<file path="config.mk">
export PLATFORM = asap7
export DESIGN_NAME = mul_arbiter
export DESIGN_NICKNAME = d
export VERILOG_FILES = /design/src/rtl/mul_arbiter.sv
export SDC_FILE = /design/constraint.sdc
export NUM_CORES = 1
export LEC_CHECK = 0
export ABC_AREA = 1
export BUFFER_PORTS_ARGS = -buffer_cell BUFx2_ASAP7_75t_R
export CAP_MARGIN = 25
export CORE_AREA = 1 1 24.4 13
export CORNER = WC
export CTS_BUF_LIST = BUFx4_ASAP7_75t_R BUFx8_ASAP7_75t_R BUFx16f_ASAP7_75t_R
export DETAILED_ROUTE_END_ITERATION = 7
export DIE_AREA = 0 0 25.4 14
export GPL_ROUTABILITY_DRIVEN = 1
export GPL_TIMING_DRIVEN = 0
export PLACE_DENSITY = 0.61
export SYNTH_ARGS = -nofsm -noshare
export SYNTH_HDL_FRONTEND = slang
export SYNTH_SLANG_ARGS = --single-unit
</file>
<file path="constraint.sdc">
# times in ps, capacitances in fF
create_clock -name clk -period 660 [get_ports clk]
set_input_delay 132 -clock clk [delete_from_list [all_inputs] [get_ports clk]]
set_output_delay 132 -clock clk [all_outputs]
set_load 0.5 [all_outputs]
</file>
<file path="src/rtl/mul_arbiter.sv">
// Round-robin arbiter that shares one multi-cycle multiplier between N requesters.
// Grants one requester at a time, latches its operands and returns the product with a done pulse.
module mul_arbiter #(
    parameter int N = 4,
    parameter int W = 16
) (
    input  logic             clk,
    input  logic             rst,
    input  logic [N-1:0]     req,
    input  logic [N*W-1:0]   a_in,
    input  logic [N*W-1:0]   b_in,
    output logic [N-1:0]     gnt,
    output logic [N-1:0]     done,
    output logic [2*W-1:0]   result,
    output logic             busy,
    output logic             mul_start,
    output logic [W-1:0]     mul_a,
    output logic [W-1:0]     mul_b,
    input  logic             mul_rdy,
    input  logic [2*W-1:0]   mul_p
);

    localparam int SW = (N > 1) ? $clog2(N) : 1;

    typedef enum logic [1:0] {IDLE, ISSUE, WAIT, DONE} state_t;

    state_t        state;
    logic [SW-1:0] ptr;
    logic [SW-1:0] sel;
    logic [SW-1:0] pick;
    logic          pick_vld;

    function automatic logic [N-1:0] onehot(input logic [SW-1:0] i);
        return N'(1) << i;
    endfunction

    function automatic logic [SW-1:0] wrap_inc(input logic [SW-1:0] i);
        if (int'(i) == N - 1)
            return '0;
        return SW'(int'(i) + 1);
    endfunction

    // Walk downward from ptr+N-1 to ptr so the last hit is the first set bit at or above ptr.
    always_comb begin
        int idx;
        idx      = 0;
        pick     = ptr;
        pick_vld = 1'b0;
        for (int k = N - 1; k >= 0; k--) begin
            idx = int'(ptr) + k;
            if (idx >= N)
                idx = idx - N;
            if (req[SW'(idx)]) begin
                pick     = SW'(idx);
                pick_vld = 1'b1;
            end
        end
    end

    always_ff @(posedge clk or posedge rst) begin
        if (rst) begin
            state  <= IDLE;
            ptr    <= '0;
            sel    <= '0;
            gnt    <= '0;
            done   <= '0;
            result <= '0;
            mul_a  <= '0;
            mul_b  <= '0;
        end else begin
            case (state)
                IDLE: begin
                    if (pick_vld) begin
                        sel   <= pick;
                        mul_a <= a_in[int'(pick)*W +: W];
                        mul_b <= b_in[int'(pick)*W +: W];
                        gnt   <= onehot(pick);
                        state <= ISSUE;
                    end
                end
                ISSUE: state <= WAIT;
                // mul_rdy only matters here; strobes in any other state are ignored.
                WAIT: begin
                    if (mul_rdy) begin
                        result <= mul_p;
                        done   <= onehot(sel);
                        state  <= DONE;
                    end
                end
                DONE: begin
                    done  <= '0;
                    gnt   <= '0;
                    ptr   <= wrap_inc(sel);
                    state <= IDLE;
                end
                default: state <= IDLE;
            endcase
        end
    end

    assign busy      = (state != IDLE);
    assign mul_start = (state == ISSUE);

endmodule
</file>
==> results.yml, run 1 <==
run_status:
  status: "finished, final reports clean"
placement:
  io_buffers: 240
  dp_hpwl_um: 1870
  routabilityCongestion: 0.542
  placed_area_um2: 105
floorplanning:
  boundaryPins: 241
  die_w_um: 25.4
  initial_core_util_pct: 29.2
  fp-row-count: 44
  fp.coreArea_um2: 277
  die_area_um2: 356
  die_h_um: 14
route:
  drc_errors: 0
  drt_iter0_drc: 87
  wl_per_cell_um: 2.06
  drt-total-wl_um: 2290
  dr.pass1.iters: 3
  final_antenna_net_count: 0
  vias: 6741
  avgViaCountPerCell: 6.09
cells_and_area:
  num_antenna_cells: 0
  area_growth_pct: 32.3
  nets: 1182
  multi_input_area_um2: 38.9
  seq_area_um2: 29.6
  final_util_pct: 38.7
  drive_above_1_share_pct: 31.0
  fillers: 1505
  final_cell_area_um2: 107
logic_synthesis:
  synthSimpleGateAreaFrac_pct: 20.1
  yosysTopAreaCell: "DFFASRHQNx1"
  netlist_area_um2: 81.0
  synth_area_leaders: "DFFASRHQNx1 37%, AOI21x1 13%, NOR2x1 13%"
  synth_xor_area_share_pct: 0.612
  synth_cell_types: 23
  yosysSeqAreaShare_pct: 36.5
  ys_warn_count: 1
  synth_compound_area_share_pct: 27.4
  synth_comb_area_leader: "compound AO/OA/AOI/OAI gates"
  synth_top_area_share_pct: 36.5
  ys_seq_elements: 78
  syn_inst: 685
  synth-adder-area-share_pct: 0
  avgSynthCellArea_um2: 0.118
grt:
  grt_pass1_wl_um: 3510
  grt_max_degree: 37
  grt.total_usage_pct: 8.06
  grt_pass1_vias: 6702
  overflow: 0
timing:
  rsz0062_at_grt: "false"
  finalSetupViolCount: 0
  holdWs_ps: 63.1
  tightest_slew_ps: 119
  drv_slew: 0
  skew_ps: 4.37
  fmax_mhz: 1750
  hold_viol_final: 0
  post-route-period-util_pct: 86.4
  relSlewSlack_pct: 62.8
  period_minus_slack_ps: 570
  tns_ps: 0
worst_setup_path:
  critPathMaxStageDelay_ps: 93
  worstSetupStartpointType: "flip-flop"
  cp.arrival_ps: 619
  crit_fanout: 10
  path_class: "flip-flop to flip-flop"
  reg2reg_depth: 12
  worst_ep_required_time_ps: 709
  critPathMostFrequentCell: "NOR2x1"
  end_kind: "flip-flop"
  cpMaxStageDelayCell: "DFFASRHQNx1"
  crit_chain: "BUFx6f > INVx4 > AND2x2 > NOR2x1 > NOR2x1 > NOR2x1 > AND2x2 > AOI21x1 > BUFx6f > BUFx2 > NOR2x1 > AOI21x1"
  r2r_setup_slack_ps: 90
clock_tree:
  cts_tree: "done"
  clk_latency_ps: 80
  h-tree-depth: 3
  cts_resized: 0
  cts_sinks: 78
  clk_pin_slew_worst_paths_ps: 24
  cts_hold_buf: 0
  root_buffer: "BUFx8"
  clockBufferDepth: 2
  postCtsSetupBuffers: 0
  numCtsBuffers: 9
flow_run:
  drv_cap: 0
hold_path:
  hold_path.class: "primary input to asynchronous set/reset pin"
==> worst paths after layout <==
kind / from / end
setup / recovery: ptr[0]$_DFFE_PP0P_ / mul_b[7]$_DFFE_PP0P_
hold / removal: rst / result[23]$_DFFE_PP0P_
setup reg to reg: ptr[0]$_DFFE_PP0P_ / mul_b[7]$_DFFE_PP0P_
hold reg to reg: mul_b[10]$_DFFE_PP0P_ / mul_b[10]$_DFFE_PP0P_
max in group asynchronous: rst / result[14]$_DFFE_PP0P_
min in group clk: mul_p[5] / result[5]$_DFFE_PP0P_
==> final cells by class <==
class                   count  area share, %
multi-input cells         372           36.3
flip-flops and latches     78           27.6
repair buffers            242           16.9
inverters                 189           7.84
plain buffers              45           3.82
tie cells                  78           3.18
well taps                  88           2.39
clock buffers              11           1.66
clock inverters             4          0.272
==> state kept, by name, summed over array words and instances, names as in the netlist <==
| signal | count |
|---|---|
| done | 4 |
| ptr | 2 |
| mul_b | 16 |
| result | 32 |
| state | 2 |
| sel | 2 |
| gnt | 4 |
| mul_a | 16 |
==> cells by family after synthesis <==
group / count (synthesis)
xor gates and xnor gates: 3
and+or+nand+nor: 170
AOI/OAI and AO/OA: 199
DFF: 78
buffers and inverters: 234
other: 1
==> synthesized netlist by cell type <==
master,n
AND2x2,7
AND3x1,1
AO21x1,37
AO22x1,2
AO32x1,6
AOI21x1,88
BUFx2,23
BUFx3,11
BUFx4f,5
BUFx6f,6
DFFASRHQNx1,78
INVx1,186
INVx2,1
INVx3,1
INVx4,1
NAND2x1,25
NOR2x1,117
NOR3x1,19
OAI21x1,66
OR2x2,1
TIEHIx1,1
XNOR2x1,1
XOR2x2,2
==> metal layers <==
| metal | routed length (um) | up-vias | share of wire, % | GRT usage, % |
|---|---|---|---|---|
| M1 | - | 2636 | - | - |
| M2 | 968 | 3537 | 42 | 19.1 |
| M3 | 853 | 401 | 37 | 12.5 |
| M4 | 284 | 167 | 12 | 5.09 |
| M5 | 178 | 0 | 7.8 | 3.48 |
| M6 | 0 | 0 | 0 | 0 |
| M7 | 0 | - | 0 | 0 |
==> cells in the final DEF (no fill, tap or decap), drive strengths merged <==
master	count
AND2	7
AND3	1
AO21	37
AO22	2
AO32	6
AOI21	88
BUF	298
DFFASRHQN	78
INV	193
NAND2	25
NOR2	117
NOR3	19
OAI21	66
OR2	1
TIEHI	78
XNOR2	1
XOR2	2
==> critical path: cells and delay by family, from the launching register on <==
family	cells	cell delay, ps
AO/OA/AOI/OAI	2	68
flip-flops	1	93
buffers and inverters	4	182
AND/OR/NAND/NOR	6	185
==> through the flow <==
step,instances,setup WS [ps]
floorplan,762,146
global placement,1090,-12.8
detailed placement,1092,76.7
CTS,1107,88.5
global route,1107,62.5
finish,1107,89.8
Power of run 1 is not shown: default switching activity piles up to over one toggle a cycle in this logic, so the estimate is an artifact.
==> inputs of run 2 (changes only) <==
Settings changed: CORE_AREA 1 1 24.4 13 to 1 1 21.8 11.7, DIE_AREA 0 0 25.4 14 to 0 0 22.8 12.7, PLACE_DENSITY 0.61 to 0.71.
==> run 2 against run 1 <==
Compared with the run above:
- utilization increased by 10 points
- register-to-register slack improved by 2 ps
- flip-flop and latch count unchanged
- critical path depth increased by 1
- worst hold slack got worse by 23 ps
- non-clock buffer count unchanged
- routed wire length decreased by 6.5%
- final cell count decreased by 0.81%
- via count increased by 0.62%
- maximum frequency increased by 0.34%
- die area decreased by 19%
- critical endpoint is now mul_b[8]$_DFFE_PP0P_
==> results.yml, run 2 (synthesis results as in run 1) <==
grt:
  grt.total_usage_pct: 9.15
  m4_usage_pct: 5.81
  grt_max_degree: 38
  overflow: 0
  grt_pass1_vias: 6502
  top_usage_layer: "M2"
  grt_pass1_wl_um: 3330
  m3_usage_pct: 14.4
  grtUsagem2_pct: 22.2
timing:
  finalSetupViolCount: 0
  tns_ps: 0
  skew_ps: 6.50
  post-route-period-util_pct: 86.1
  tightest_slew_ps: 116
  fmax_mhz: 1760
  period_minus_slack_ps: 568
  hold_viol_final: 0
  rsz0062_at_grt: "false"
  drv_slew: 0
  relSlewSlack_pct: 63.8
cells_and_area:
  nets: 1182
  top_regs: "result (32), mul_a (16), mul_b (16)"
  largest_register_ffs: 32
  top_register: "result"
  fillers: 1234
  num_antenna_cells: 0
  area_growth_pct: 31.3
  multi_input_area_um2: 38.9
  layout_commonest_cell: "BUFx2"
  drive_above_1_share_pct: 31.1
  final_cell_mix: "263 x BUFx2, 185 x INVx1, 117 x NOR2x1"
  seq_area_um2: 29.6
floorplanning:
  boundaryPins: 241
  initial_core_util_pct: 37.1
  fp-row-count: 39
  fp.coreArea_um2: 218
  die_h_um: 12.7
  die_area_um2: 290
  die_w_um: 22.8
clock_tree:
  postCtsSetupBuffers: 0
  numCtsBuffers: 9
  cts_tree: "done"
  clk_pin_slew_worst_paths_ps: 40
  cts_resized: 0
  cts_hold_buf: 0
  root_buffer: "BUFx4"
  clockBufferDepth: 2
  h-tree-depth: 3
  clk_latency_ps: 96
  cts_sinks: 78
placement:
  dp_hpwl_um: 1750
  io_buffers: 240
  routabilityCongestion: 0.548
route:
  vias: 6783
  avgViaCountPerCell: 6.18
  wl_per_cell_um: 1.95
  drt_iter0_drc: 95
  drt-total-wl_um: 2140
  dr.pass1.iters: 4
  final_antenna_net_count: 0
  drc_errors: 0
worst_setup_path:
  cpMaxStageDelayCell: "DFFASRHQNx1"
  path_class: "flip-flop to flip-flop"
  worst_ep_required_time_ps: 727
  end_kind: "flip-flop"
  crit_chain: "BUFx6f > INVx4 > AND2x2 > NOR2x1 > NOR2x1 > NOR2x1 > AND2x2 > AOI21x1 > NAND2x1 > BUFx4f > AOI21x1 > AOI21x1 > OAI21x1"
  worstSetupStartpointType: "flip-flop"
  cp.arrival_ps: 635
  r2r_setup_slack_ps: 92
  critPathMaxStageDelay_ps: 98
  crit_fanout: 10
flow_run:
  drv_cap: 0
run_status:
  status: "finished, final reports clean"
hold_path:
  hold_path.class: "primary input to asynchronous set/reset pin"
==> run 2: area by class of cell <==
cell class / instances / area share [%]
Multi-Input combinational cell: 372 / 36.6
Sequential cell: 78 / 27.8
Timing Repair Buffer: 242 / 17.1
Inverter: 189 / 7.90
Buffer: 45 / 3.85
Tie cell: 78 / 3.21
Tap cell: 78 / 2.14
Clock buffer: 9 / 0.864
Clock inverter: 7 / 0.562
==> run 2: per-layer routing <==
layer  part of all wire [%]  routed length, um  vias to the layer above
M1                        -                  -                     2637
M2                       42                892                     3527
M3                       38                816                      473
M4                       14                307                      146
M5                      5.6                119                        0
M6                        0                  0                        0
M7                        0                  0                        -
==> run 2: final timing paths <==
kind,from,to,cells after the start
setup / recovery,ptr[0]$_DFFE_PP0P_,mul_b[8]$_DFFE_PP0P_,13
hold / removal,rst,result[27]$_DFFE_PP0P_,2
setup reg to reg,ptr[0]$_DFFE_PP0P_,mul_b[8]$_DFFE_PP0P_,13
hold reg to reg,mul_a[2]$_DFFE_PP0P_,mul_a[2]$_DFFE_PP0P_,3
max in group asynchronous,rst,mul_b[10]$_DFFE_PP0P_,3
min in group clk,mul_p[28],result[28]$_DFFE_PP0P_,2
==> run 2: critical path: cells and delay by family, from the launching register on <==
kind / cells / cell delay, ps
simple gates: 6 / 205
buf+inv: 3 / 122
compound gates: 4 / 107
flops: 1 / 98
==> run 2: through the flow <==
step           utilization (%)  std cells  worst slack [ps]  hold slack [ps]  area, um2
3_3_place_gp              47.7       1080              7.57              101        104
6_report                  48.7       1098              91.8             40.6        106
2_1_floorplan                -        762               146              100       84.3
4_1_cts                   48.7       1098              92.7             35.1        106
5_1_grt                   48.7       1098              73.8             29.4        106
3_5_place_dp              48.0       1082              87.3              102        105
Power of run 2 is left out for the same reason.
==> inputs of run 3 (changes only) <==
Settings changed: CELL_PAD_IN_SITES_DETAIL_PLACEMENT from default to 0, CELL_PAD_IN_SITES_GLOBAL_PLACEMENT from default to 1, PLACE_DENSITY 0.71 to 0.88.
==> run 3 against run 2 <==
Compared with the run above:
- die area stayed put
- utilization hardly changed
- clock skew is 0.30 ps higher
- global-route usage is 0.18 points higher
- setup slack better by 2.5 ps
- non-clock buffer count stayed put
- largest cell class unchanged
- highest routed layer unchanged
==> results.yml, run 3 (synthesis results as in run 1) <==
worst_setup_path:
  end_kind: "flip-flop"
  critPathMaxStageDelay_ps: 97
  crit_chain: "BUFx6f > INVx4 > AND2x2 > NOR2x1 > NOR2x1 > NOR2x1 > AND2x2 > AOI21x1 > NAND2x1 > BUFx4f > AOI21x1 > AOI21x1 > OAI21x1"
  path_class: "flip-flop to flip-flop"
  cpMaxStageDelayCell: "DFFASRHQNx1"
  worst_ep_required_time_ps: 725
  crit_fanout: 10
  cp.arrival_ps: 630
  reg2reg_depth: 13
  cp.depth: 13
  worstSetupStartpointType: "flip-flop"
  worst-path-buf-inv: 3
  crit_family: "simple AND/OR/NAND/NOR gates"
placement:
  dp_hpwl_um: 1800
  routabilityCongestion: 0.553
  io_buffers: 240
clock_tree:
  clockBufferDepth: 2
  cts_tree: "done"
  cts_resized: 0
  clk_latency_ps: 94
  h-tree-depth: 3
  numCtsBuffers: 9
  cts_hold_buf: 0
  postCtsSetupBuffers: 0
  clk_pin_slew_worst_paths_ps: 36
  cts_sinks: 78
  root_buffer: "BUFx4"
timing:
  skew_ps: 6.79
  finalSetupViolCount: 0
  relSlewSlack_pct: 64.1
  rsz0062_at_grt: "false"
  post-route-period-util_pct: 85.7
  fmax_mhz: 1770
  tns_ps: 0
  tightest_slew_ps: 115
  hold_viol_final: 0
  drv_slew: 0
  period_minus_slack_ps: 566
route:
  drt_iter0_drc: 118
  drc_errors: 0
  avgViaCountPerCell: 6.09
  wl_per_cell_um: 2.00
  drt-total-wl_um: 2190
  dr.pass1.iters: 4
  vias: 6680
  final_antenna_net_count: 0
grt:
  grt_pass1_vias: 6507
  grt_pass1_wl_um: 3390
  grt_max_degree: 35
  grt.total_usage_pct: 9.33
  overflow: 0
cells_and_area:
  layout_commonest_cell: "BUFx2"
  num_antenna_cells: 0
  top_register: "result"
  top_regs: "result (32), mul_a (16), mul_b (16)"
  drive_above_1_share_pct: 30.9
  nets: 1182
  area_growth_pct: 31.3
  largest_register_ffs: 32
  fillers: 1247
  final_cell_mix: "263 x BUFx2, 185 x INVx1, 117 x NOR2x1"
  final_util_pct: 48.7
floorplanning:
  boundaryPins: 241
  fp.coreArea_um2: 218
  die_h_um: 12.7
  die_w_um: 22.8
  fp-row-count: 39
  initial_core_util_pct: 37.1
  die_area_um2: 290
hold_path:
  hold_path.class: "primary input to asynchronous set/reset pin"
flow_run:
  drv_cap: 0
run_status:
  status: "finished, final reports clean"
[run 3: cell types whose count changed in the layout (fill, tap and decap cells not counted), sizes merged]
cell / delta
BUF: +4
INV: -6
[run 3: per-layer routing]
| layer | routed length [um] | vias to the layer above | track usage [%] |
|---|---|---|---|
| M1 | - | 2635 | - |
| M2 | 943 | 3437 | 23.1 |
| M3 | 812 | 456 | 14.5 |
| M4 | 297 | 152 | 5.58 |
| M5 | 135 | 0 | 3.45 |
| M6 | 0 | 0 | 0 |
| M7 | 0 | - | 0 |
[run 3: path summary, 6_finish.rpt]
kind,startpoint,to,slack (ps)
setup / recovery,ptr[0]$_DFFE_PP0P_,mul_b[13]$_DFFE_PP0P_,94
hold reg to reg,mul_b[12]$_DFFE_PP0P_,mul_b[12]$_DFFE_PP0P_,101
min in group clk,mul_p[0],result[0]$_DFFE_PP0P_,64
setup reg to reg,ptr[0]$_DFFE_PP0P_,mul_b[13]$_DFFE_PP0P_,94
hold / removal,rst,result[23]$_DFFE_PP0P_,51
max in group asynchronous,rst,result[14]$_DFFE_PP0P_,473
[run 3: area by class of cell]
| type | count | area [um2] | area share (%) |
|---|---|---|---|
| Buffer | 45 | 4.10 | 3.85 |
| Clock buffer | 13 | 1.47 | 1.38 |
| Clock inverter | 1 | 0.0729 | 0.0685 |
| Inverter | 189 | 8.40 | 7.90 |
| Multi-Input combinational cell | 372 | 38.9 | 36.6 |
| Sequential cell | 78 | 29.6 | 27.8 |
| Tap cell | 78 | 2.27 | 2.14 |
| Tie cell | 78 | 3.41 | 3.21 |
| Timing Repair Buffer | 242 | 18.1 | 17.1 |
[run 3: through the flow]
stage / setup WS, ps / instances / hold slack, ps / area, um2
4_1_cts: 94.9 / 1096 / 46.6 / 106
3_3_place_gp: 6.87 / 1080 / 101 / 104
6_report: 94.3 / 1096 / 51.3 / 106
5_1_grt: 72.2 / 1096 / 40.9 / 106
3_5_place_dp: 82.1 / 1082 / 102 / 105
2_1_floorplan: 146 / 762 / 100 / 84.3
Power of run 3 is left out for the same reason.
